File: src/rtl/irq_pending.sv
// Interrupt front end: synchronizes eight request lines, latches rising edges as
// pending bits, and sequences request / acknowledge / end-of-interrupt for one source.
module irq_pending (
    input  logic       clk,
    input  logic       rst_n,
    input  logic [7:0] irq,
    input  logic       mask_we,
    input  logic [7:0] mask_din,
    input  logic       ack,
    input  logic [2:0] ack_id,
    input  logic       eoi,
    output logic [7:0] pend,
    output logic       int_out,
    output logic [7:0] isr,
    output logic       busy
);

    // Handshake: int_out stays high in REQ until a single-cycle ack arrives;
    // busy stays high in SERVICE until a single-cycle eoi arrives.
    typedef enum logic [1:0] {IDLE, REQ, SERVICE} state_t;

    state_t     state;
    state_t     state_next;
    logic [7:0] s1, s2, s3;
    logic [7:0] rise;
    logic [7:0] pending;
    logic [7:0] mask;
    logic [7:0] ack_onehot;
    logic [7:0] clr;
    logic       ack_hit;

    assign rise       = s2 & ~s3;
    assign pend       = pending & ~mask;
    assign ack_onehot = 8'(1) << ack_id;
    assign ack_hit    = (state == REQ) && ack && pend[ack_id];
    assign clr        = ack_hit ? ack_onehot : 8'h00;
    assign int_out    = (state == REQ);
    assign busy       = (state == SERVICE);

    always_ff @(posedge clk) begin
        if (!rst_n) begin
            s1      <= 8'h00;
            s2      <= 8'h00;
            s3      <= 8'h00;
            pending <= 8'h00;
            mask    <= 8'h00;
            isr     <= 8'h00;
            state   <= IDLE;
        end else begin
            s1      <= irq;
            s2      <= s1;
            s3      <= s2;
            // A fresh edge on the bit being acknowledged keeps it pending.
            pending <= (pending & ~clr) | rise;
            if (mask_we)
                mask <= mask_din;
            if (ack_hit)
                isr <= ack_onehot;
            else if ((state == SERVICE) && eoi)
                isr <= 8'h00;
            state <= state_next;
        end
    end

    always_comb begin
        state_next = state;
        case (state)
            IDLE: begin
                if (|pend)
                    state_next = REQ;
            end
            REQ: begin
                if (ack_hit)
                    state_next = SERVICE;
                else if (ack || (pend == 8'h00))
                    state_next = IDLE;
            end
            SERVICE: begin
                if (eoi)
                    state_next = IDLE;
            end
            default: state_next = IDLE;
        endcase
    end

endmodule

File: config.mk
export PLATFORM = asap7
export DESIGN_NAME = irq_pending
export DESIGN_NICKNAME = d
export VERILOG_FILES = /design/src/rtl/irq_pending.sv
export SDC_FILE = /design/constraint.sdc
export NUM_CORES = 1
export LEC_CHECK = 0
export BUFFER_PORTS_ARGS = -buffer_cell BUFx2_ASAP7_75t_R
export CAP_MARGIN = 20
export CORE_MARGIN = 1
export CORE_UTILIZATION = 55
export CORNER = BC
export DETAILED_ROUTE_END_ITERATION = 8
export GPL_TIMING_DRIVEN = 0
export PLACE_DENSITY = 0.88
export SLEW_MARGIN = 20
export SYNTH_ARGS = -nofsm -noshare
export SYNTH_HDL_FRONTEND = slang
export SYNTH_SLANG_ARGS = --single-unit
File: constraint.sdc
# times in ps, capacitances in fF
create_clock -name clk -period 220 [get_ports clk]
set_input_delay 44 -clock clk [delete_from_list [all_inputs] [get_ports clk]]
set_output_delay 44 -clock clk [all_outputs]
set_load 1 [all_outputs]
==> metrics, run 1 <==
status=complete, no violations; critical path class=reg -> reg; number of H-tree levels=2; fin crit period=roughly 190 ps; setup ws final=between 30 and 40 ps; Yosys warning total=1; DRT iter0 DRCs=19; Hold Fails Final Rpt=0; Die H=9.165 um; global route total overflow=0; final core occ=approximately two thirds; r2r setup slk=around 32 ps; CP peak stage delay=roughly 52 ps; CP required=263 ps; max-slew violations=0; Vias=about 1,900; die area=roughly 84 um2; placement-stage cell area=32.75 um2; Hold Buf Count CTS=0; NumNets Final=approximately 270; pwr dens=~18,000 mW/mm2; Max Freq=about 5300 MHz; Seq/Total Area, Yosys=between 50% and 60%; Chip Width=slightly above 9 um; worst skew pair latency=approximately 41 ps; router iterations before antenna repair=4; CTS Sinks=50; vias in the first global route=1,724; clock slew at reported path FFs=roughly 30 ps; syn_nets=between 200 and 250; Min-Delay Path Class=in -> reg; syn avg cell area=approximately 0.14 um2; number of max-cap violations=0; port buffer count=about 40; wire per inst=around 1.6 um; actual slew at the worst max-slew pin=around 64 ps; Starting Density=approximately 56%; Setup violations, final=0; CORE AREA=roughly 50 um2; pre-CTS setup slack=10.59 ps; first-pass GRT wire length=about 750 um; Worst slew margin=about four fifths; Overall Power=just under 0.6 mW; largest net degree at the start of global routing=14; share of cells above drive strength 1=about two fifths; PostCTS Resize Cnt=0; Clock Skews=around 3.5 ps; IO Count=42; slowest CP cell=DFFHQNx1; RD Place Congestion=between 0.5 and 0.6; final period utilization=a little under nine tenths; RSZ-0062 raised after global routing=no; Synth Register Bits=50; number of core rows=26; Antenna Cells=0; Crit Path Max Fanout=10; WP data arrival=231 ps; cell area after synthesis=28.24 um2; P&R area growth vs syn=17.76%; clk root buf=BUFx2; Post-Synthesis Cells=around 200; Final Cell Area=~33 um2; crit-path cells=INVx2 > AND2x4 > AND3x1 > BUFx6f > AOI221x1 > AO33x2; Setup Buffers After CTS=0; final WL=469 um; leakage power=20.22 nW; setup_tns=0 ps; detailed-route vias per instance=~6.3; Max Root-Sink Buffers=2; synth unique cells=27; CTS tree=done; CP Capture Type=register; # DRC=0; antenna-violating nets left=0; Peak VDD IR=between 3 and 4 mV; Startpoint Class=register; Detail Placement HPWL=370 um; clock buffer count from CTS=5; all-layer global routing usage=around 7%
[synth_stat cells, drive strengths merged]
| library cell | count | area share, % |
|---|---|---|
| AO32 | 9 | 3.7 |
| BUF | 9 | 3.1 |
| OR2 | 1 | 0.31 |
| DFFHQN | 50 | 52 |
| AO21 | 5 | 1.5 |
| AO33 | 2 | 1.0 |
| INV | 28 | 4.4 |
| AOI21 | 4 | 1.7 |
| AOI211 | 2 | 1.2 |
| OR5 | 1 | 0.41 |
| AND2 | 27 | 8.6 |
| OR4 | 7 | 2.6 |
| AOI221 | 1 | 0.72 |
| AND4 | 8 | 2.9 |
| NAND2 | 13 | 4.0 |
| OA21 | 1 | 0.36 |
| OA211 | 8 | 3.3 |
| OR3 | 1 | 0.31 |
| AO22 | 1 | 0.46 |
| AND3 | 9 | 2.8 |
| NOR2 | 15 | 4.9 |
[placed cells by master, fill, tap and decap left out, drive strengths merged, types with 2 or more instances in the layout]
cell type and n:
AND2 27, AND3 9, AND4 8, AO21 5, AO32 9, AO33 2, AOI21 4, AOI211 2
BUF 57, DFFHQN 50, INV 28, NAND2 13, NOR2 15, OA211 8, OR4 7
[path summary, 6_finish.rpt]
kind	from	end	depth (start not counted)
worst max-delay path	state[0]$_SDFFE_PN0P_	isr[0]$_SDFFE_PN0P_	6
worst min register to register	s2[1]$_SDFF_PN0_	s3[1]$_SDFF_PN0_	1
worst min-delay path	irq[3]	s1[3]$_SDFF_PN0_	2
worst max register to register	state[0]$_SDFFE_PN0P_	isr[0]$_SDFFE_PN0P_	6
[routing by layer]
metal | wire [um] | global-route usage [%] | vias to the layer above
M6 | 0 | 0 | 0
M3 | 223 | 13.25 | 133
M5 | 16 | 2.452 | 0
M1 | - | - | 776
M4 | 55 | 3.161 | 22
M7 | 0 | 0 | -
M2 | 173 | 14.92 | 965
[cell type report]
class	instances	area, um2
Buffer	9	0.8748
Clock buffer	7	0.5103
Fill cell	258	16.78
Inverter	28	1.254
Multi-Input combinational cell	115	11.53
Sequential cell	50	14.58
Tap cell	52	1.516
Timing Repair Buffer	41	2.989
[flip-flops by register name, indices dropped and copies added (netlist names)]
| name | count |
|---|---|
| mask | 8 |
| state | 2 |
| s2 | 8 |
| s1 | 8 |
| pending | 8 |
| isr | 8 |
| s3 | 8 |
[power by group]
group	switching (mW)	total, mW	internal, mW	leakage [nW]
clock	0.100	0.143	0.0425	0.304
combinational	0.0378	0.0771	0.0393	11.8
sequential	0.00947	0.365	0.356	8.12
total	0.148	0.585	0.438	20.2
[critical path, delay by kind of cell, from the launching register on]
family / cells / cell delay [ps]
buffers and inverters: 2 / 28
AOI/OAI and AO/OA: 2 / 74
and+or+nand+nor: 2 / 35
DFF: 1 / 52
[logic make-up after synthesis]
kind of cell | Yosys count | share of synthesized area [%]
flops | 50 | 51.63
simple gates | 82 | 26.79
buf+inv | 37 | 7.537
compound gates | 33 | 14.04
[per-stage QoR]
stage | cells | hold slack, ps
CTS | 302 | 11.77
floorplan | 202 | 32.84
global route | 302 | 9.352
finish | 302 | 11.94
global placement | 295 | 32.93
detailed placement | 295 | 33.07
Power figures use the tool's default switching activity.
==> run 2, diff against run 1 <==
--- a/config.mk
+++ b/config.mk
@@ -5,7 +5,7 @@
 export SDC_FILE = /design/constraint.sdc
 export NUM_CORES = 1
 export LEC_CHECK = 0
-export BUFFER_PORTS_ARGS = -buffer_cell BUFx2_ASAP7_75t_R
+export BUFFER_PORTS_ARGS = -buffer_cell BUFx3_ASAP7_75t_R
 export CAP_MARGIN = 20
 export CORE_MARGIN = 1
 export CORE_UTILIZATION = 55
==> metrics, run 2 (synthesized netlist as in run 1, its figures left out) <==
status=complete, no violations; global route total overflow=0 (unchanged); DRT iter0 DRCs=42 (+23); Worst Min Path Start=irq[7]; Detail Placement HPWL=366.3 um (-1.0%); Antenna Cells=0 (unchanged); buffers and inverters on the worst path=2 (unchanged); final WL=459 um (-2.1%); clock buffer count from CTS=5 (unchanged); clk root buf=BUFx2; PostCTS Resize Cnt=0 (unchanged); Die H=9.165 um (unchanged); antenna-violating nets left=0 (unchanged); max-slew violations=0 (unchanged); Worst R2R Start=state[0]$_SDFFE_PN0P_; detailed-route vias per instance=6.211 (-1.1%); register area=14.58 um2 (unchanged); Starting Density=56.44% (unchanged); placement-stage cell area=33.34 um2 (+1.8%); M2 GRT Util=15.63% (+0.71 points); port buffer count=41 (unchanged); actual slew at the worst max-slew pin=63.96 ps (+0.06970 ps); layer carrying the most global-route usage=M2; Hold Buf Count CTS=0 (unchanged); final core occ=68.07% (+1.6 points); worst skew pair latency=42 ps (about the same); first-pass GRT wire length=762 um (+1.3%); CTS tree=done; final period utilization=86.63% (+1.2 points); clock slew at reported path FFs=32 ps (+3 ps); CP required=264 ps (about the same); CP peak stage delay=52 ps (about the same); largest net degree at the start of global routing=15 (+1); Setup violations, final=0 (unchanged); global-route M3 utilization=13.25% (unchanged); NumNets Final=274 (unchanged); Max Freq=5247 MHz (-1.4%); Min-Delay Path Class=in -> reg; commonest cells after routing, fill and taps aside=DFFHQNx1 (50), BUFx3 (41), INVx1 (26), AND2x2 (26), NOR2x1 (14); share of cells above drive strength 1=40.64% (+0.24 points); vias in the first global route=1,778 (+3.1%); Sequential Power Share=59.2% (-3.2 points); leakage power=21.47 nW (+6.2%); Crit Path Max Fanout=10 (unchanged); cell family with most CP delay=compound AO/OA/AOI/OAI gates; Chip Width=9.165 um (unchanged); RD Place Congestion=0.5505 (+0.77%); wire per inst=1.515 um (-2.5%); critical path class=reg -> reg; all-layer global routing usage=7.087% (+0.17 points); WP data arrival=235 ps (+4 ps); switching power=0.1531 mW (+3.8%); Hold Fails Final Rpt=0 (unchanged); die area=84.00 um2 (unchanged); Worst slew margin=80.01% (about the same); area of the multi-input gates=11.53 um2 (unchanged); CTS Sinks=50 (unchanged); Startpoint Class=register; Peak VDD IR=3.688 mV (-7.5%); Max Root-Sink Buffers=2 (unchanged); RSZ-0062 raised after global routing=no; pwr dens=18,100 mW/mm2 (+2.9%); CP Capture Type=register; router iterations before antenna repair=4 (unchanged); CP Launch Point=state[0]$_SDFFE_PN0P_; Switching Share=24.83% (-0.39 points); CORE AREA=50.04 um2 (unchanged); number of H-tree levels=2 (unchanged); # DRC=0 (unchanged); number of max-cap violations=0 (unchanged); P_int=0.4635 mW (+5.9%); Final Cell Area=34.06 um2 (+2.4%); Vias=1,882 (-0.74%); slowest CP cell=DFFHQNx1; setup_tns=0 ps (unchanged); crit-path cells=INVx2 > AND2x4 > AND3x1 > BUFx6f > AOI221x1 > AO33x2; fin crit period=190.6 ps (+2.653 ps); setup ws final=29.41 ps (-2.653 ps); number of core rows=26 (unchanged); Setup Buffers After CTS=0 (unchanged); most common cell after layout, fill and taps aside=DFFHQNx1; IO Count=42 (unchanged); power share of the combinational group=13.3% (about the same); fillers=258 (unchanged); M4 Usage GRT=3.161% (unchanged); clock power share=27.5% (+3.1 points); Clock Skews=4.556 ps (+1.007 ps); P&R area growth vs syn=20.60%; pre-CTS setup slack=14.35 ps (+3.759 ps)
run 2: final timing paths:
kind                          to  slack, ps  cells after the start
max reg2reg  isr[0]$_SDFFE_PN0P_         29                      6
min             s1[7]$_SDFF_PN0_         11                      2
min reg2reg     s3[1]$_SDFF_PN0_         33                      1
max          isr[0]$_SDFFE_PN0P_         29                      6
run 2: area by class of cell:
| cell class | instances | share of cell area, % |
|---|---|---|
| clock buffer | 8 | 2.098 |
| inverter | 28 | 3.682 |
| buffer | 9 | 2.568 |
| timing repair buffer | 41 | 10.53 |
| multi-input combinational | 115 | 33.86 |
| sequential | 50 | 42.81 |
| tap | 52 | 4.452 |
run 2: routing by layer:
metal  part of all wire (%)  routed length, um  vias to the layer above
M2                       39                181                      962
M3                       47                214                      122
M1                        -                  -                      777
M4                       10                 47                       21
M6                        0                  0                        0
M7                        0                  0                        -
M5                      3.5                 16                        0
run 2: power groups by stage:
stage	clock network, mW	registers, mW	logic [mW]
final	0.169	0.365	0.0821
after global routing	0.180	0.366	0.0854
after CTS	0.172	0.365	0.0821
after detailed placement	0	0.378	0.0819
after global placement	0	0.378	0.0811
after floorplan	0	0.377	0.0563
run 2: through the flow:
step	hold WS [ps]	instances	power, mW
floorplan	32.84	202	0.4333
global placement	32.88	295	0.4589
detailed placement	33.14	295	0.4599
finish	10.80	303	0.6166
CTS	10.22	303	0.6187
global route	7.555	303	0.6313
==> run 3, diff against run 2 <==
--- a/config.mk
+++ b/config.mk
@@ -5,14 +5,15 @@
 export SDC_FILE = /design/constraint.sdc
 export NUM_CORES = 1
 export LEC_CHECK = 0
+export ABC_AREA = 1
 export BUFFER_PORTS_ARGS = -buffer_cell BUFx3_ASAP7_75t_R
 export CAP_MARGIN = 20
-export CORE_MARGIN = 1
-export CORE_UTILIZATION = 55
+export CORE_MARGIN = 2
+export CORE_UTILIZATION = 56
 export CORNER = BC
 export DETAILED_ROUTE_END_ITERATION = 8
 export GPL_TIMING_DRIVEN = 0
-export PLACE_DENSITY = 0.88
+export PLACE_DENSITY = 0.89
 export SLEW_MARGIN = 20
 export SYNTH_ARGS = -nofsm -noshare
 export SYNTH_HDL_FRONTEND = slang
==> metrics, run 3 <==
Overall Power=0.6974 mW (+13%); critical path class=reg -> reg; top post-synthesis cells by area=DFFHQNx1 (46%), NOR2x1 (12%), NAND2x1 (9.2%); DRT iter0 DRCs=41 (-2.4%); Startpoint Class=register; FFs w/ async S/R, synth=0% (unchanged); IO Count=42 (unchanged); largest net degree at the start of global routing=18 (+3); pwr dens=18,510 mW/mm2 (+2.2%); syn_nets=266 (+18%); router iterations before antenna repair=2 (-2); fin crit period=194.4 ps (+3.761 ps); vias in the first global route=1,825 (+2.6%); number of max-cap violations=0 (unchanged); Chip Width=11.50 um (+25%); slowest CP cell=DFFHQNx1; CP Capture Type=register; PostCTS Resize Cnt=0 (unchanged); antenna-violating nets left=0 (unchanged); Starting Density=58.34% (+1.9 points); share of cells above drive strength 1=34.26% (-6.4 points); r2r setup slk=26 ps (-4 ps); Seq/Total Area, Yosys=46.34% (-5.3 points); clk root buf=BUFx2; CTS tree=done; leakage power=22.80 nW (+6.2%); number of H-tree levels=2 (unchanged); clock slew at reported path FFs=38 ps (+6 ps); most common cell after layout, fill and taps aside=DFFHQNx1; Yosys warning total=1 (unchanged); detailed-route vias per instance=5.577 (-10%); P&R area growth vs syn=19.74%; top cell type's share of synthesized area=46.34% (-5.3 points); Die H=11.50 um (+25%); Setup Buffers After CTS=0 (unchanged); CTS Sinks=50 (unchanged); status=complete, no violations; commonest cells in the netlist=DFFHQNx1 (50), NOR2x1 (42), NAND2x1 (33); hold path depth=2 (unchanged); Clock Skews=4.450 ps (-0.1067 ps); Worst R2R Start=mask[6]$_SDFFE_PN0P_; cell area after synthesis=31.46 um2 (+11%); max-slew violations=0 (unchanged); Hold Path End=s1[0]$_SDFF_PN0_; RD Place Congestion=0.5521 (+0.29%); syn avg cell area=0.1300 um2 (-7.0%); Max Root-Sink Buffers=2 (unchanged); global route total overflow=0 (unchanged); Reg2Reg Capture Point=pending[3]$_SDFF_PN0_; number of core rows=27 (+3.8%); Crit Path Max Fanout=6 (-4); WP data arrival=229 ps (-5 ps); count leader, synth=DFFHQNx1; Reg2Reg Depth=8 (+2); die area=132.1 um2 (+57%); first-pass GRT wire length=860 um (+13%); pre-CTS setup slack=12.46 ps (-1.888 ps); CP required=255 ps (-9 ps); port buffer count=39 (-4.9%); Min-Delay Path Class=in -> reg; RSZ-0062 raised after global routing=no; final WL=529 um (+15%); all-layer global routing usage=5.017% (-2.1 points); worst skew pair latency=43 ps (+2 ps); synth unique cells=20 (-26%); actual slew at the worst max-slew pin=64.57 ps (+0.6120 ps); Vias=1,913 (+1.6%); top_reg_cell synth=DFFHQNx1; final period utilization=88.34% (+1.7 points); crit-path cells=INVx2 > NOR2x2 > NAND2x1 > NAND3x1 > OAI21x1 > NOR2x2 > NAND2x1 > AO21x2; commonest cells after routing, fill and taps aside=DFFHQNx1 (50), NOR2x1 (42), BUFx3 (39); CORE AREA=53.93 um2 (+7.8%); clock buffer count from CTS=5 (unchanged); Worst Min Path Start=irq[0]; Peak VDD IR=4.861 mV (+32%); Detail Placement HPWL=446.6 um (+22%); Setup violations, final=0 (unchanged); Synth Register Bits=50 (unchanged); NumNets Final=312 (+14%); # DRC=0 (unchanged); Yosys top cell by area=DFFHQNx1; Max Freq=5145 MHz (-1.9%); Worst slew margin=79.82% (-0.19 points); Antenna Cells=0 (unchanged); Hold Buf Count CTS=0 (unchanged); Post-Synthesis Cells=242 (+20%); wire per inst=1.542 um (+1.8%); final core occ=69.86% (+1.8 points); Hold Fails Final Rpt=0 (unchanged); setup ws final=25.65 ps (-3.761 ps); CP peak stage delay=48 ps (-4 ps); setup_tns=0 ps (unchanged)
[run 3: worst max-delay path: cells and delay by family, from the launching register on]
family	cells	cell delay, ps
simple gates	5	74
compound gates	2	49
flops	1	48
buf+inv	1	12
[run 3: power by group]
part           leakage, nW  internal [mW]  switching [mW]
combinational         13.8         0.0475          0.0538
clock                0.839          0.101           0.124
sequential            8.12          0.359          0.0110
[run 3: layer usage]
| metal | wire length [um] | vias up | global-route usage, % | part of all wire (%) |
|---|---|---|---|---|
| M2 | 213 | 977 | 10.47 | 40 |
| M3 | 241 | 93 | 9.773 | 46 |
| M5 | 14 | 0 | 1.350 | 2.6 |
| M4 | 59 | 15 | 2.896 | 11 |
| M1 | - | 828 | - | - |
| M6 | 0 | 0 | 0 | 0 |
| M7 | 0 | - | 0 | 0 |
[run 3: worst max path at each step]
stage,startpoint,endpoint,slack (ps)
detailed placement,ack_id[1],pending[3]$_SDFF_PN0_,12
CTS,mask[6]$_SDFFE_PN0P_,pending[3]$_SDFF_PN0_,25
global route,mask[6]$_SDFFE_PN0P_,pending[3]$_SDFF_PN0_,17
finish,mask[6]$_SDFFE_PN0P_,pending[3]$_SDFF_PN0_,26
global placement,ack_id[1],pending[3]$_SDFF_PN0_,14
floorplan,ack_id[2],isr[4]$_SDFFE_PN0P_,38
[run 3: cell type report]
cell class / count / area (um2)
plain buffers: 7 / 0.5103
inverters: 40 / 1.866
fillers: 302 / 16.26
flip-flops and latches: 50 / 14.58
clock buffers: 6 / 0.8019
clock inverters: 2 / 0.4228
well taps: 54 / 1.575
repair buffers: 39 / 3.412
multi-input cells: 145 / 14.51
[run 3: logic make-up (layout without fill, tap and decap cells)]
family / count (synthesis) / in the layout / share of synthesized area (%)
compound gates: 38 / 38 / 13.72
buf+inv: 47 / 94 / 7.553
flops: 50 / 50 / 46.34
simple gates: 107 / 107 / 32.39
[run 3: stage by stage]
step,cell area (um2),hold WS (ps),cells
floorplan,31.46,32.82,242
global placement,36.45,32.89,335
detailed placement,36.45,33.08,335
CTS,37.67,7.226,343
global route,37.67,5.805,343
finish,37.67,7.600,343
